$ cat config.mk
export PLATFORM = asap7
export DESIGN_NAME = avl_bus_n21_burst
export DESIGN_NICKNAME = d
export VERILOG_FILES = /design/src/rtl/avl_bus_n21_burst.sv
export SDC_FILE = /design/constraint.sdc
export NUM_CORES = 1
export LEC_CHECK = 0
export ABC_CLOCK_PERIOD_IN_PS = 765
export BUFFER_PORTS_ARGS = -buffer_cell BUFx2_ASAP7_75t_R
export CAP_MARGIN = 20
export CELL_PAD_IN_SITES_DETAIL_PLACEMENT = 0
export CELL_PAD_IN_SITES_GLOBAL_PLACEMENT = 1
export CORE_MARGIN = 0.75
export CORE_UTILIZATION = 44
export CORNER = BC
export CTS_BUF_LIST = BUFx8_ASAP7_75t_R BUFx16f_ASAP7_75t_R
export DETAILED_ROUTE_END_ITERATION = 10
export PLACE_DENSITY = 0.95
export SLEW_MARGIN = 20
export SYNTH_ARGS = -nofsm -noshare
export SYNTH_HDL_FRONTEND = slang
export SYNTH_SLANG_ARGS = --single-unit
$ cat constraint.sdc
# times in ps, capacitances in fF
create_clock -name clk -period 765 [get_ports clk]
set_input_delay 76.5 -clock clk [delete_from_list [all_inputs] [get_ports clk]]
set_output_delay 76.5 -clock clk [all_outputs]
set_load 2 [all_outputs]
$ cat src/rtl/avl_bus_n21_burst.sv
// -----------------------------------------------------------------------------
// avl_bus_n21_burst
//   N-to-1 Avalon-style interconnect. Arbitrates MASTER_NUM masters onto one
//   slave port with fixed-priority or round-robin selection. The grant is held
//   across write bursts. Read bursts are routed back to the issuing master
//   through a tracking FIFO of {master id, beat count}. Read data passes
//   through a registered response buffer that applies backpressure.
//
// Ports
//   clk, rest                      clock, asynchronous active-low reset
//   in_*  (packed, master i at i)  per-master command inputs
//   in_request_ready               command/beat accepted, one-hot to grantee
//   in_read_data/_valid            buffered read data, valid one-hot to owner
//   in_resp_ready                  per-master read-data acceptance
//   out_*                          command and response port to the slave
// -----------------------------------------------------------------------------
module avl_bus_n21_burst #(
    parameter int MASTER_NUM      = 4,
    parameter int ADDR_WIDTH      = 32,
    parameter int DATA_WIDTH      = 32,
    parameter int BURST_WIDTH     = 4,
    parameter int ARB_METHOD      = 1,
    parameter int SEL_FIFO_DEPTH  = 8,
    parameter int RESP_FIFO_DEPTH = 4
) (
    input  logic                                clk,
    input  logic                                rest,
    input  logic [MASTER_NUM*ADDR_WIDTH-1:0]    in_address,
    input  logic [MASTER_NUM*DATA_WIDTH/8-1:0]  in_byte_en,
    input  logic [MASTER_NUM-1:0]               in_read,
    input  logic [MASTER_NUM-1:0]               in_write,
    input  logic [MASTER_NUM*DATA_WIDTH-1:0]    in_write_data,
    input  logic [MASTER_NUM-1:0]               in_begin_burst_transfer,
    input  logic [MASTER_NUM*BURST_WIDTH-1:0]   in_burst_count,
    output logic [MASTER_NUM-1:0]               in_request_ready,
    output logic [DATA_WIDTH-1:0]               in_read_data,
    output logic [MASTER_NUM-1:0]               in_read_data_valid,
    input  logic [MASTER_NUM-1:0]               in_resp_ready,
    output logic [ADDR_WIDTH-1:0]               out_address,
    output logic [DATA_WIDTH/8-1:0]             out_byte_en,
    output logic                                out_read,
    output logic                                out_write,
    output logic [DATA_WIDTH-1:0]               out_write_data,
    output logic                                out_begin_burst_transfer,
    output logic [BURST_WIDTH-1:0]              out_burst_count,
    input  logic                                out_request_ready,
    input  logic [DATA_WIDTH-1:0]               out_read_data,
    input  logic                                out_read_data_valid,
    output logic                                out_resp_ready
);

    localparam int BE_WIDTH = DATA_WIDTH / 8;
    localparam int ID_WIDTH = $clog2(MASTER_NUM);
    localparam int SEL_AW   = $clog2(SEL_FIFO_DEPTH);
    localparam int RESP_AW  = $clog2(RESP_FIFO_DEPTH);

    typedef struct packed {
        logic                   read;
        logic                   write;
        logic                   begin_burst;
        logic [BURST_WIDTH-1:0] burst;
        logic [ADDR_WIDTH-1:0]  addr;
        logic [BE_WIDTH-1:0]    byte_en;
        logic [DATA_WIDTH-1:0]  wdata;
    } cmd_t;

    typedef struct packed {
        logic [ID_WIDTH-1:0]    id;
        logic [BURST_WIDTH-1:0] beats;
    } sel_entry_t;

    // grant_q doubles as the round-robin pointer: it always holds the last granted index
    logic [ID_WIDTH-1:0]    grant_q, grant_d, winner;
    logic                   lock_q, lock_d;
    logic [BURST_WIDTH-1:0] remaining_q, remaining_d;
    logic [BURST_WIDTH-1:0] beat_cnt_q;

    sel_entry_t             sel_mem_q [SEL_FIFO_DEPTH];
    logic [SEL_AW:0]        sel_wr_q, sel_rd_q;
    logic [DATA_WIDTH-1:0]  resp_mem_q [RESP_FIFO_DEPTH];
    logic [RESP_AW:0]       resp_wr_q, resp_rd_q;

    cmd_t                   cmd_arr [MASTER_NUM];
    cmd_t                   cmd;
    sel_entry_t             sel_head, sel_new;
    logic [MASTER_NUM-1:0]  request;
    logic                   accept, grant_update;
    logic                   sel_full, sel_empty, sel_push, sel_pop;
    logic                   resp_full, resp_empty, resp_push, resp_pop;

    // NOTE: every signal written in an always_comb gets a default first, so no path leaves it unassigned and no latch is inferred.
    always_comb begin
        for (int i = 0; i < MASTER_NUM; i++) begin
            cmd_arr[i].read        = in_read[i];
            cmd_arr[i].write       = in_write[i];
            cmd_arr[i].begin_burst = in_begin_burst_transfer[i];
            cmd_arr[i].burst       = in_burst_count[i*BURST_WIDTH +: BURST_WIDTH];
            cmd_arr[i].addr        = in_address[i*ADDR_WIDTH +: ADDR_WIDTH];
            cmd_arr[i].byte_en     = in_byte_en[i*BE_WIDTH +: BE_WIDTH];
            cmd_arr[i].wdata       = in_write_data[i*DATA_WIDTH +: DATA_WIDTH];
        end
    end

    assign cmd     = cmd_arr[grant_q];
    assign request = in_read | in_write;

    assign sel_empty  = (sel_wr_q == sel_rd_q);
    assign sel_full   = (sel_wr_q[SEL_AW] != sel_rd_q[SEL_AW]) &&
                        (sel_wr_q[SEL_AW-1:0] == sel_rd_q[SEL_AW-1:0]);
    assign resp_empty = (resp_wr_q == resp_rd_q);
    assign resp_full  = (resp_wr_q[RESP_AW] != resp_rd_q[RESP_AW]) &&
                        (resp_wr_q[RESP_AW-1:0] == resp_rd_q[RESP_AW-1:0]);

    // Command fields are forced low while reset is asserted.
    assign out_read                 = rest && cmd.read && !sel_full;
    assign out_write                = rest && cmd.write;
    assign out_begin_burst_transfer = rest && cmd.begin_burst;
    assign out_burst_count          = rest ? cmd.burst   : '0;
    assign out_address              = rest ? cmd.addr    : '0;
    assign out_byte_en              = rest ? cmd.byte_en : '0;
    assign out_write_data           = rest ? cmd.wdata   : '0;

    assign accept = out_request_ready && (out_read || out_write);

    always_comb begin
        in_request_ready          = '0;
        in_request_ready[grant_q] = rest && out_request_ready && (cmd.write || !sel_full);
    end

    // Arbitration: later loop iterations override earlier ones, so the
    // descending scan leaves the lowest qualifying index as the winner.
    always_comb begin
        winner = grant_q;
        if (ARB_METHOD == 0) begin
            for (int i = MASTER_NUM - 1; i >= 0; i--)
                if (request[i]) winner = ID_WIDTH'(i);
        end else begin
            // wrap-around candidates (at or below the last grant) first,
            // then those above it, which take precedence
            for (int i = MASTER_NUM - 1; i >= 0; i--)
                if (request[i] && i <= int'(grant_q)) winner = ID_WIDTH'(i);
            for (int i = MASTER_NUM - 1; i >= 0; i--)
                if (request[i] && i > int'(grant_q)) winner = ID_WIDTH'(i);
        end
    end

    // Write-burst lock. The next-state lock gates re-arbitration, so the first
    // beat of a burst cannot hand the bus away, and the last beat can.
    always_comb begin
        lock_d      = lock_q;
        remaining_d = remaining_q;
        if (accept && out_write) begin
            if (lock_q) begin
                remaining_d = remaining_q - 1'b1;
                if (remaining_q == BURST_WIDTH'(1)) lock_d = 1'b0;
            end else if (cmd.begin_burst && cmd.burst > BURST_WIDTH'(1)) begin
                lock_d      = 1'b1;
                remaining_d = cmd.burst - 1'b1;
            end
        end
    end

    assign grant_update = !lock_d && (!request[grant_q] || accept) && (|request);
    assign grant_d      = grant_update ? winner : grant_q;

    // Read tracking: a burst count of zero, or no burst marker, means one beat.
    assign sel_new.id    = grant_q;
    assign sel_new.beats = (cmd.begin_burst && cmd.burst != '0) ? cmd.burst : BURST_WIDTH'(1);
    assign sel_push      = accept && out_read;
    assign sel_head      = sel_mem_q[sel_rd_q[SEL_AW-1:0]];

    // Beats arriving with nothing outstanding have no owner and are dropped.
    assign out_resp_ready = !resp_full;
    assign resp_push      = out_read_data_valid && !resp_full && !sel_empty;
    assign resp_pop       = !resp_empty && in_resp_ready[sel_head.id];
    assign sel_pop        = resp_pop && (beat_cnt_q == sel_head.beats - 1'b1);

    assign in_read_data = resp_empty ? '0 : resp_mem_q[resp_rd_q[RESP_AW-1:0]];

    always_comb begin
        in_read_data_valid = '0;
        if (!resp_empty) in_read_data_valid[sel_head.id] = 1'b1;
    end

    // NOTE: sequential state uses non-blocking assignments so every register samples pre-edge values.
    always_ff @(posedge clk or negedge rest) begin
        if (!rest) begin
            grant_q     <= '0;
            lock_q      <= 1'b0;
            remaining_q <= '0;
            beat_cnt_q  <= '0;
            sel_wr_q    <= '0;
            sel_rd_q    <= '0;
            resp_wr_q   <= '0;
            resp_rd_q   <= '0;
        end else begin
            grant_q     <= grant_d;
            lock_q      <= lock_d;
            remaining_q <= remaining_d;
            if (sel_push)  sel_wr_q  <= sel_wr_q + 1'b1;
            if (sel_pop)   sel_rd_q  <= sel_rd_q + 1'b1;
            if (resp_push) resp_wr_q <= resp_wr_q + 1'b1;
            if (resp_pop)  resp_rd_q <= resp_rd_q + 1'b1;
            if (sel_pop)       beat_cnt_q <= '0;
            else if (resp_pop) beat_cnt_q <= beat_cnt_q + 1'b1;
        end
    end

    // NOTE: FIFO storage is deliberately not reset; the pointers define which entries are valid.
    always_ff @(posedge clk) begin
        if (sel_push)  sel_mem_q[sel_wr_q[SEL_AW-1:0]]    <= sel_new;
        if (resp_push) resp_mem_q[resp_wr_q[RESP_AW-1:0]] <= out_read_data;
    end

endmodule

==> results of run 1 <==
layer usage:
layer	routed length [µm]	vias to the layer above
M4	679	290
M2	1690	8280
M6	0	0
M1	-	6293
M5	343	2
M3	2500	1101
M7	0	-
final timing paths:
kind                               endpoint  slack, ps  depth (start not counted)
max                         out_address[30]        157                          8
min                             sel_wr_q[1]         30                          1
max reg2reg                      grant_q[1]        267                          8
min reg2reg                 sel_mem_q[3][4]         38                          1
max in group asynchronous       sel_rd_q[0]        704                          1
min in group clk           resp_mem_q[3][0]         31                          2
layout make-up:
type / count / area, µm²
fill: 2299 / 206
timing repair buffer: 466 / 35.5
inverter: 116 / 5.15
sequential: 201 / 60.8
clock buffer: 25 / 4.37
multi-input combinational: 1190 / 117
tie: 25 / 1.09
tap: 154 / 4.49
clock inverter: 15 / 0.831
layout by cell type, fill, tap and decap left out, types with 6 or more instances in the layout:
master | Yosys | layout
AO21x1 | 232 | 232
XNOR2x2 | 16 | 16
BUFx2 | 113 | 455
AND2x2 | 165 | 165
OA211x2 | 158 | 158
AO211x2 | 11 | 11
OR3x1 | 21 | 21
OA21x2 | 143 | 143
BUFx8 | 0 | 25
AND3x1 | 56 | 55
OAI21x1 | 6 | 6
AOI21x1 | 7 | 7
INVx1 | 113 | 123
AND4x1 | 6 | 6
NOR2x1 | 59 | 59
DFFHQNx1 | 176 | 176
TIEHIx1 | 1 | 25
OR2x2 | 75 | 75
DFFASRHQNx1 | 25 | 25
NAND2x1 | 194 | 194
sequential cells by signal, summed over array words and instances (netlist names):
signal / count
resp_mem_q: 128
grant_q: 2
sel_rd_q: 4
lock_q: 1
sel_mem_q: 48
remaining_q: 4
resp_wr_q: 3
sel_wr_q: 4
resp_rd_q: 3
beat_cnt_q: 4
stage by stage:
step / setup slack (ps) / instance area (µm²) / util (%) / power [mW] / instances
finish: 157 / 229 / 52.7 / 3.31 / 2192
detailed placement: 314 / 222 / 51.2 / 2.98 / 2148
global route: 169 / 229 / 52.7 / 3.41 / 2192
floorplan: 488 / 194 / - / 2.65 / 1668
CTS: 245 / 228 / 52.4 / 3.28 / 2188
global placement: 299 / 222 / 51.1 / 2.96 / 2147
worst reg2reg max path: cells and delay by family (launching register included):
kind            cells  stage delay, ps
buf+inv             2             218
compound gates      4             151
simple gates        2              75
flops               1              42
where the power goes:
part           switching, mW  total [mW]  internal [mW]
clock network          0.144       0.298          0.153
registers              0.177       0.931          0.754
logic                  0.926        2.08           1.15
cells by family after synthesis:
group | after synthesis
flip-flops | 201
buffers and inverters | 252
other | 1
XOR/XNOR | 25
AO/OA/AOI/OAI | 575
AND/OR/NAND/NOR | 590
==> impl_results.md, run 1 <==
* Status: finished with violations
* Failing checks: max-slew violations
* Final hold violation count at 0
* Crit. Startpoint: grant_q[0]
* Cell count after synthesis at 1644
* GR Layer Usage M2 at 23.2%
* Final net count at 2363
* M3 usage at 24.8%
* Post-CTS sizing at 0
* Synthesized flop and latch total at 201
* Final period util at between 70% and 80%
* RSZ-0062 raised after global routing: false
* Grt total ovfl at 0
* HPWL after detailed placement at roughly 3900 µm
* Max Slew Vio Count at 14
* Post-synthesis sequential area ratio at a little under a third
* Worst-path clk slew at around 12 ps
* Antenna-violating nets left at 0
* Total Wirelength at 5210 µm
* Fmax at ~1.6 GHz
* Netlist cell types at 42
* 1st-pass router iterations at 4
* Worst path bufs/invs at 5
* Post-synthesis simple-gate area fraction at 27.1%
* Share of synthesized registers carrying an async set or reset at between 10% and 20%
* Worst EP required at 689 ps
* Post-CTS setup buffers at 0
* Crit path max fanout at about 170
* XOR/XNOR Fraction of Synth Area at 2.11%
* RePlAce Congestion at 0.595
* Largest delay share family, worst path: buffers and inverters
* Initial Util at 44.5%
* Avg Synthesized Cell Area at around 0.12 µm²
* Largest family of logic cells by synthesized area: compound AO/OA/AOI/OAI gates
* Routed via count at 15966
* Clock Latency Late Sink at roughly 63 ps
* Top-Level Pins at 456
* Cell area after synthesis at 193 µm²
* Fraction of layout cells with a size suffix above 1 at 53.2%
* Critical-path cell list: BUFx6f, INVx3, BUFx16f, BUFx3, AO21x1, OR2x2, OA211x2, BUFx2
* Vias in the first global route at 15172
* Die W at 22.5 µm
* Leakage at about 140 nW
* Largest net degree at the start of global routing at 166
* Die area at 504 µm²
* WS Path Type: reg -> out
* Cell taking the most area after synthesis: DFFHQNx1
* Total CTS buffers at 23
* First-pass GRT wire length at 7820 µm
* Row Count at 77
* Critical-path top delay cell: INVx3
* Compound-cell area share of the yosys netlist at 31.1%
* Port Buffer Count at ~460
* M4 Use GR at 6.03%
* Max Cap Violations at 0
* Main area contributors after synthesis: DFFHQNx1 27%, AO21x1 11%, OA211x2 9.5%, NAND2x1 8.8%, OA21x2 7.6%
* Post-synth top area share at about a quarter
* Crit path largest cell delay at 94 ps
* Die extent in y at 22.5 µm
* Clock Path Buffers at 3
* Final setup fails at 0
* Slew @ Worst Pin at 324 ps
* Remaining DRCs at 0
* Pwr dens at between 10000 and 15000 nW/µm²
* P&R area growth vs syn at 18.4%
* Drt initial violations at 352
* DR vias/cell at roughly 7.3
* CTS sink cnt at 201
* Final setup skew at 4.66 ps
* Most frequent cell after synthesis: AO21x1
* HP Class: in -> async
* H-tree depth at 1
* VDD IR max at 5.56 mV
* Yosys Warn Count at 1
* Area of the core at 434 µm²
* Worst R2R Start: grant_q[0]
* Clock root cell: BUFx8
* Setup crit end kind: primary output
* CTS Hold Bufs at 0
* Total track usage at 12.0%
* CTS tree: done
* Setup TNS at 0 ps
* Commonest cells in the synthesized netlist: 232 x AO21x1, 194 x NAND2x1, 176 x DFFHQNx1
* Worst Setup Start Kind: register
* Rel. slew slack at -1.40%
* Busiest grt layer: M3
* Synthesized-area fraction occupied by adder cells at 0%
* N_diodes at 0
* Wire per inst at between 2 and 2.5 µm
* Post-synth top flop: DFFHQNx1
* Worst hold slack at around 30 ps
* Crit path time final at 608 ps
* Arrival time at the worst endpoint at 531 ps
Power figures use the tool's default switching activity.
==> inputs of run 2 (changes only) <==
- ABC_CLOCK_PERIOD_IN_PS: 765 -> 590
- CORE_UTILIZATION: 44 -> 40
- PLACE_DENSITY: 0.95 -> 0.94
- clock period: 765 -> 590 ps (I/O delays scaled with it)
==> run 2 against run 1 <==
The flow now finishes without violations. Sequential share of layout area about the same. Wire length up 0.50%. Cell area up 0.15%.
==> impl_results.md, run 2 (synthesis results as in run 1) <==
* Status: complete, no violations
* Wire per inst at 2.39 µm
* Remaining DRCs at 0
* Clock root cell: BUFx8
* Max Cap Violations at 0
* Final net count at 2360
* Die extent in y at roughly 23 µm
* Layout Utilization at between 40% and 50%
* Die W at 23.5 µm
* Max FFs per register at 128
* Critical-path cell list: BUFx6f, BUFx16f, AND2x2, AO21x1, OR2x2, OA211x2, BUFx2
* N_diodes at 0
* Crit path max fanout at 100
* Post-CTS sizing at 0
* Initial Util at 40.3%
* Port Buffer Count at roughly 460
* RSZ-0062 raised after global routing: false
* Psw at 1.63 mW
* Setup crit end kind: primary output
* Arrival time at the worst endpoint at 351 ps
* Area of the core at between 400 and 500 µm²
* Pwr dens at around 19000 nW/µm²
* H-tree depth at 1
* Design Power at ~4.3 mW
* Leakage at between 100 and 150 nW
* Commonest non-fill, non-tap cell in the layout: BUFx2
* Final setup skew at 6.12 ps
* Crit path largest cell delay at a little over 50 ps
* Fraction of layout cells with a size suffix above 1 at 53.4%
* Area of the multi-input gates at 117 µm²
* Total CTS buffers at 13
* Crit path time final at 410 ps
* Clock Latency Late Sink at 63 ps
* P&R area growth vs syn at 18.6%
* Worst Setup Start Kind: register
* Grt total ovfl at 0
* Worst EP required at around 530 ps
* Internal power at 2.63 mW
* RePlAce Congestion at 0.618
* Fmax at 2.44 GHz
* Top-Level Pins at roughly 460
* Final setup fails at 0
* WS Path Type: reg -> out
* Total track usage at 11.0%
* CTS Hold Bufs at 1
* Reg power frac at 27.6%
* Total Wirelength at 5240 µm
* Routed via count at 15968
* Worst hold slack at 9.68 ps
* Antenna-violating nets left at 0
* Combinational Power Share at 63.2%
* Die area at 551 µm²
* Worst-path clk slew at 19 ps
* Largest net degree at the start of global routing at 165
* HP Class: in -> reg
* CTS tree: done
* Setup TNS at 0 ps
* Critical-path top delay cell: DFFASRHQNx1
* M3 wire len at 2540 µm
* Drt initial violations at 376
* VDD IR max at 12.6 mV
* FF/Latch Area at 60.8 µm²
* Slew @ Worst Pin at 229 ps
* Post-CTS setup buffers at 0
* Clock power share at 9.3%
* Rel. slew slack at 28.4%
* Vias in the first global route at 14818
* DR vias/cell at ~7.3
* Fillers at 2420
* Most frequent cells in the layout: 456 x BUFx2, 232 x AO21x1, 194 x NAND2x1, 176 x DFFHQNx1, 165 x AND2x2
* WL M2 at 1820 µm
* Row Count at 81
* Clock Path Buffers at 3
* M4 WL at 576 µm
* Final hold violation count at 0
* Max Slew Vio Count at 0
* 1st-pass router iterations at 4
* Switch share at 38.2%
* CTS sink cnt at 201
* First-pass GRT wire length at 7860 µm
* Final period util at 69.6%
* HPWL after detailed placement at 4000 µm
[run 2: worst paths after layout]
path,from,to,slack [ps],cells after the start
setup reg to reg,sel_wr_q[2],resp_mem_q[0][22],219,9
hold / removal,out_read_data[23],resp_mem_q[3][23],10,2
setup / recovery,grant_q[0],out_write_data[6],180,7
max in group asynchronous,rest,sel_rd_q[1],469,3
min in group asynchronous,rest,sel_wr_q[0],12,2
hold reg to reg,sel_mem_q[3][4],sel_mem_q[3][4],37,1
[run 2: layout make-up]
cell class                      count  area share (%)
Multi-Input combinational cell   1190            50.9
Sequential cell                   201            26.5
Timing Repair Buffer              473            15.7
Inverter                          116            2.25
Tap cell                          162            2.06
Clock buffer                       14            1.71
Tie cell                           25           0.477
Clock inverter                      8           0.452
[run 2: per-layer routing]
metal | vias to the layer above | global-route usage [%] | share of wire, %
M6 | 0 | 0 | 0
M7 | - | 0 | 0
M4 | 264 | 4.83 | 11
M1 | 6276 | - | -
M2 | 8425 | 22.4 | 35
M5 | 0 | 3.76 | 5.8
M3 | 1003 | 22.9 | 48
[run 2: worst max-delay path, delay by kind of cell (launching register included)]
| family | cells | cell delay (ps) |
|---|---|---|
| buf+inv | 3 | 78 |
| compound gates | 2 | 42 |
| simple gates | 2 | 58 |
| flops | 1 | 50 |
[run 2: metrics by stage]
stage	worst slack (ps)	instance area [µm²]	std cells
2_1_floorplan	313	194	1668
3_3_place_gp	226	223	2162
3_5_place_dp	223	223	2162
4_1_cts	199	228	2185
5_1_grt	186	229	2189
6_report	180	229	2189
[run 2: power groups by stage]
stage	Clock (mW)	Combinational [mW]	Sequential (mW)
floorplan	0	2.28	1.15
global placement	0	2.65	1.19
detailed placement	0	2.67	1.19
CTS	0.397	2.68	1.17
global route	0.412	2.80	1.19
finish	0.394	2.69	1.17
==> inputs of run 3 (changes only) <==
- ABC_CLOCK_PERIOD_IN_PS: 590 -> 430
- clock period: 590 -> 430 ps (I/O delays scaled with it)
==> run 3 against run 2 <==
Wire length increased by 1.7%. Global-route usage increased by 0.21 points. Register-to-register slack got worse by 140 ps. Count of clock-buffer cells in the layout increased by 1. Combinational power increased by 36%. Utilization increased by 0.44 points.
==> impl_results.md, run 3 (synthesis results as in run 1) <==
* HPWL after detailed placement at 4080 µm
* RePlAce Congestion at roughly 0.6
* Reg2Reg Setup Slack at 77 ps
* Psw at approximately 2.2 mW
* Row Count at 81
* Drt initial violations at 420
* Total Wirelength at approximately 5300 µm
* HP Class: in -> reg
* Antenna-violating nets left at 0
* WS Path Type: reg -> out
* CTS tree: done
* Total track usage at between 10% and 20%
* Worst Setup Start Kind: register
* Placed cell areas at 224 µm²
* Max FFs per register at about 130
* RSZ-0062 raised after global routing: false
* Vias in the first global route at 15160
* Worst R2R Start: grant_q[1]
* Status: complete, no violations
* Crit path largest cell delay at 51 ps
* Worst hold slack at 9.25 ps
* Combinational Power Share at 63.0%
* Critical-path cell list: BUFx6f, BUFx16f, AND2x2, AO21x1, OR2x2, OA211x2, BUFx2
* Final period util at between 90% and 100%
* Worst Hold End: resp_mem_q[3][6]
* Final setup fails at 0
* Fmax at 2.47 GHz
* Max Slew Vio Count at 0
* Clock Latency Late Sink at ~60 ps
* Die area at approximately 550 µm²
* Die extent in y at 23.5 µm
* Die W at 23.5 µm
* Commonest non-fill, non-tap cell in the layout: BUFx2
* CTS sink cnt at approximately 200
* Area of the core at 479 µm²
* Final setup skew at 5.27 ps
* Clock root cell: BUFx8
* Most frequent cells in the layout: 488 x BUFx2, 232 x AO21x1, 194 x NAND2x1, 176 x DFFHQNx1, 165 x AND2x2
* Grt total ovfl at 0
* Initial Util at just over 40%
* Design Area, Final at 231 µm²
* Design Power at between 5 and 6 mW
* Total CTS buffers at 12
* Reg2reg path depth at 7
* Hold path startpoint: out_read_data[6]
* Worst-path clk slew at roughly 18 ps
* Rel. slew slack at 33.9%
* Largest net degree at the start of global routing at ~170
* Setup crit end kind: primary output
* Setup TNS at 0 ps
* DR vias/cell at just over 7
* Post-CTS setup buffers at 0
* Clock Path Buffers at 3
* Crit path time final at about 410 ps
* First-pass GRT wire length at roughly 8000 µm
* Critical-path top delay cell: DFFASRHQNx1
* Crit path max fanout at 104
* Max Cap Violations at 0
* P&R area growth vs syn at 19.7%
* Wire per inst at 2.39 µm
* Clock power share at 9.0%
* Internal power at 3.59 mW
* Arrival time at the worst endpoint at 362 ps
* Leakage at 146 nW
* Switch share at 38.3%
* Port Buffer Count at 455
* 1st-pass router iterations at 4
* Pwr dens at 25200 nW/µm²
* Top-Level Pins at ~460
* VDD IR max at ~18 mV
* Routed via count at 16049
* Worst hold path stage count at 3
* H-tree depth at 1
* Final hold violation count at 0
* Worst r2r dst: grant_q[1]
* Reg power frac at 28.0%
* Fraction of layout cells with a size suffix above 1 at 54.3%
* N_diodes at 0
* Final net count at 2397
* Remaining DRCs at 0
* Slew @ Worst Pin at 212 ps
* Worst EP required at 387 ps
run 3: changes by cell type in the layout (fill, tap and decap cells not counted):
cell          before  now
BUFx16f           14   12
BUFx2            456  488
BUFx3              9   14
BUFx6f             4    7
BUFx8              4    5
CKINVDCx9p33       1    0
INVx1            115  113
INVx13             1    0
INVx2              4    3
INVx3              2    3
INVx5              0    1
INVx6              0    1
INVx8              1    0
run 3: worst max path at each step:
stage | startpoint | endpoint | slack, ps | cells past startpoint
after floorplan | sel_rd_q[2] | sel_rd_q[3] | 153 | 8
after global placement | grant_q[1] | sel_mem_q[5][1] | 72 | 7
after detailed placement | grant_q[1] | sel_mem_q[5][5] | 63 | 7
after CTS | grant_q[1] | out_burst_count[0] | 15 | 6
after global routing | grant_q[1] | out_burst_count[0] | 12 | 6
final | grant_q[0] | out_write_data[23] | 25 | 7
run 3: metal layers:
metal  global-route usage, %  wire length [µm]
M5                      3.07               248
M2                      23.4              1830
M3                      24.0              2620
M6                         0                 0
M7                         0                 0
M4                      4.17               624
run 3: stage by stage:
stage	setup slack, ps	instances	util [%]
6_report	24.6	2225	48.2
5_1_grt	11.8	2225	48.2
4_1_cts	14.5	2222	48.1
3_5_place_dp	62.9	2170	46.7
3_3_place_gp	71.8	2170	46.7
2_1_floorplan	153	1668	-
run 3: critical path, delay by kind of cell (launching register included):
family | cells | cell delay, ps
buf+inv | 3 | 81
compound gates | 2 | 47
flops | 1 | 51
simple gates | 2 | 58
run 3: timing repair:
action,CTS,global route
resized for setup,0,1
endpoints found under the setup margin,0,1
hold buffers,32,1
hold endpoints to repair,87,2
run 3: power by group through the flow:
stage	Clock [mW]	Combinational (mW)	Sequential, mW
after global routing	0.546	3.82	1.65
final	0.523	3.67	1.63
after CTS	0.526	3.67	1.63
after global placement	0	3.62	1.65
after floorplan	0	3.12	1.58
after detailed placement	0	3.65	1.65
run 3: final cells by class:
| class | count | area [µm²] |
|---|---|---|
| well taps | 162 | 4.72 |
| fillers | 2426 | 248 |
| flip-flops and latches | 201 | 60.8 |
| multi-input cells | 1190 | 117 |
| clock buffers | 15 | 4.08 |
| tie cells | 25 | 1.09 |
| inverters | 116 | 5.16 |
| repair buffers | 511 | 38.5 |
| clock inverters | 5 | 0.394 |
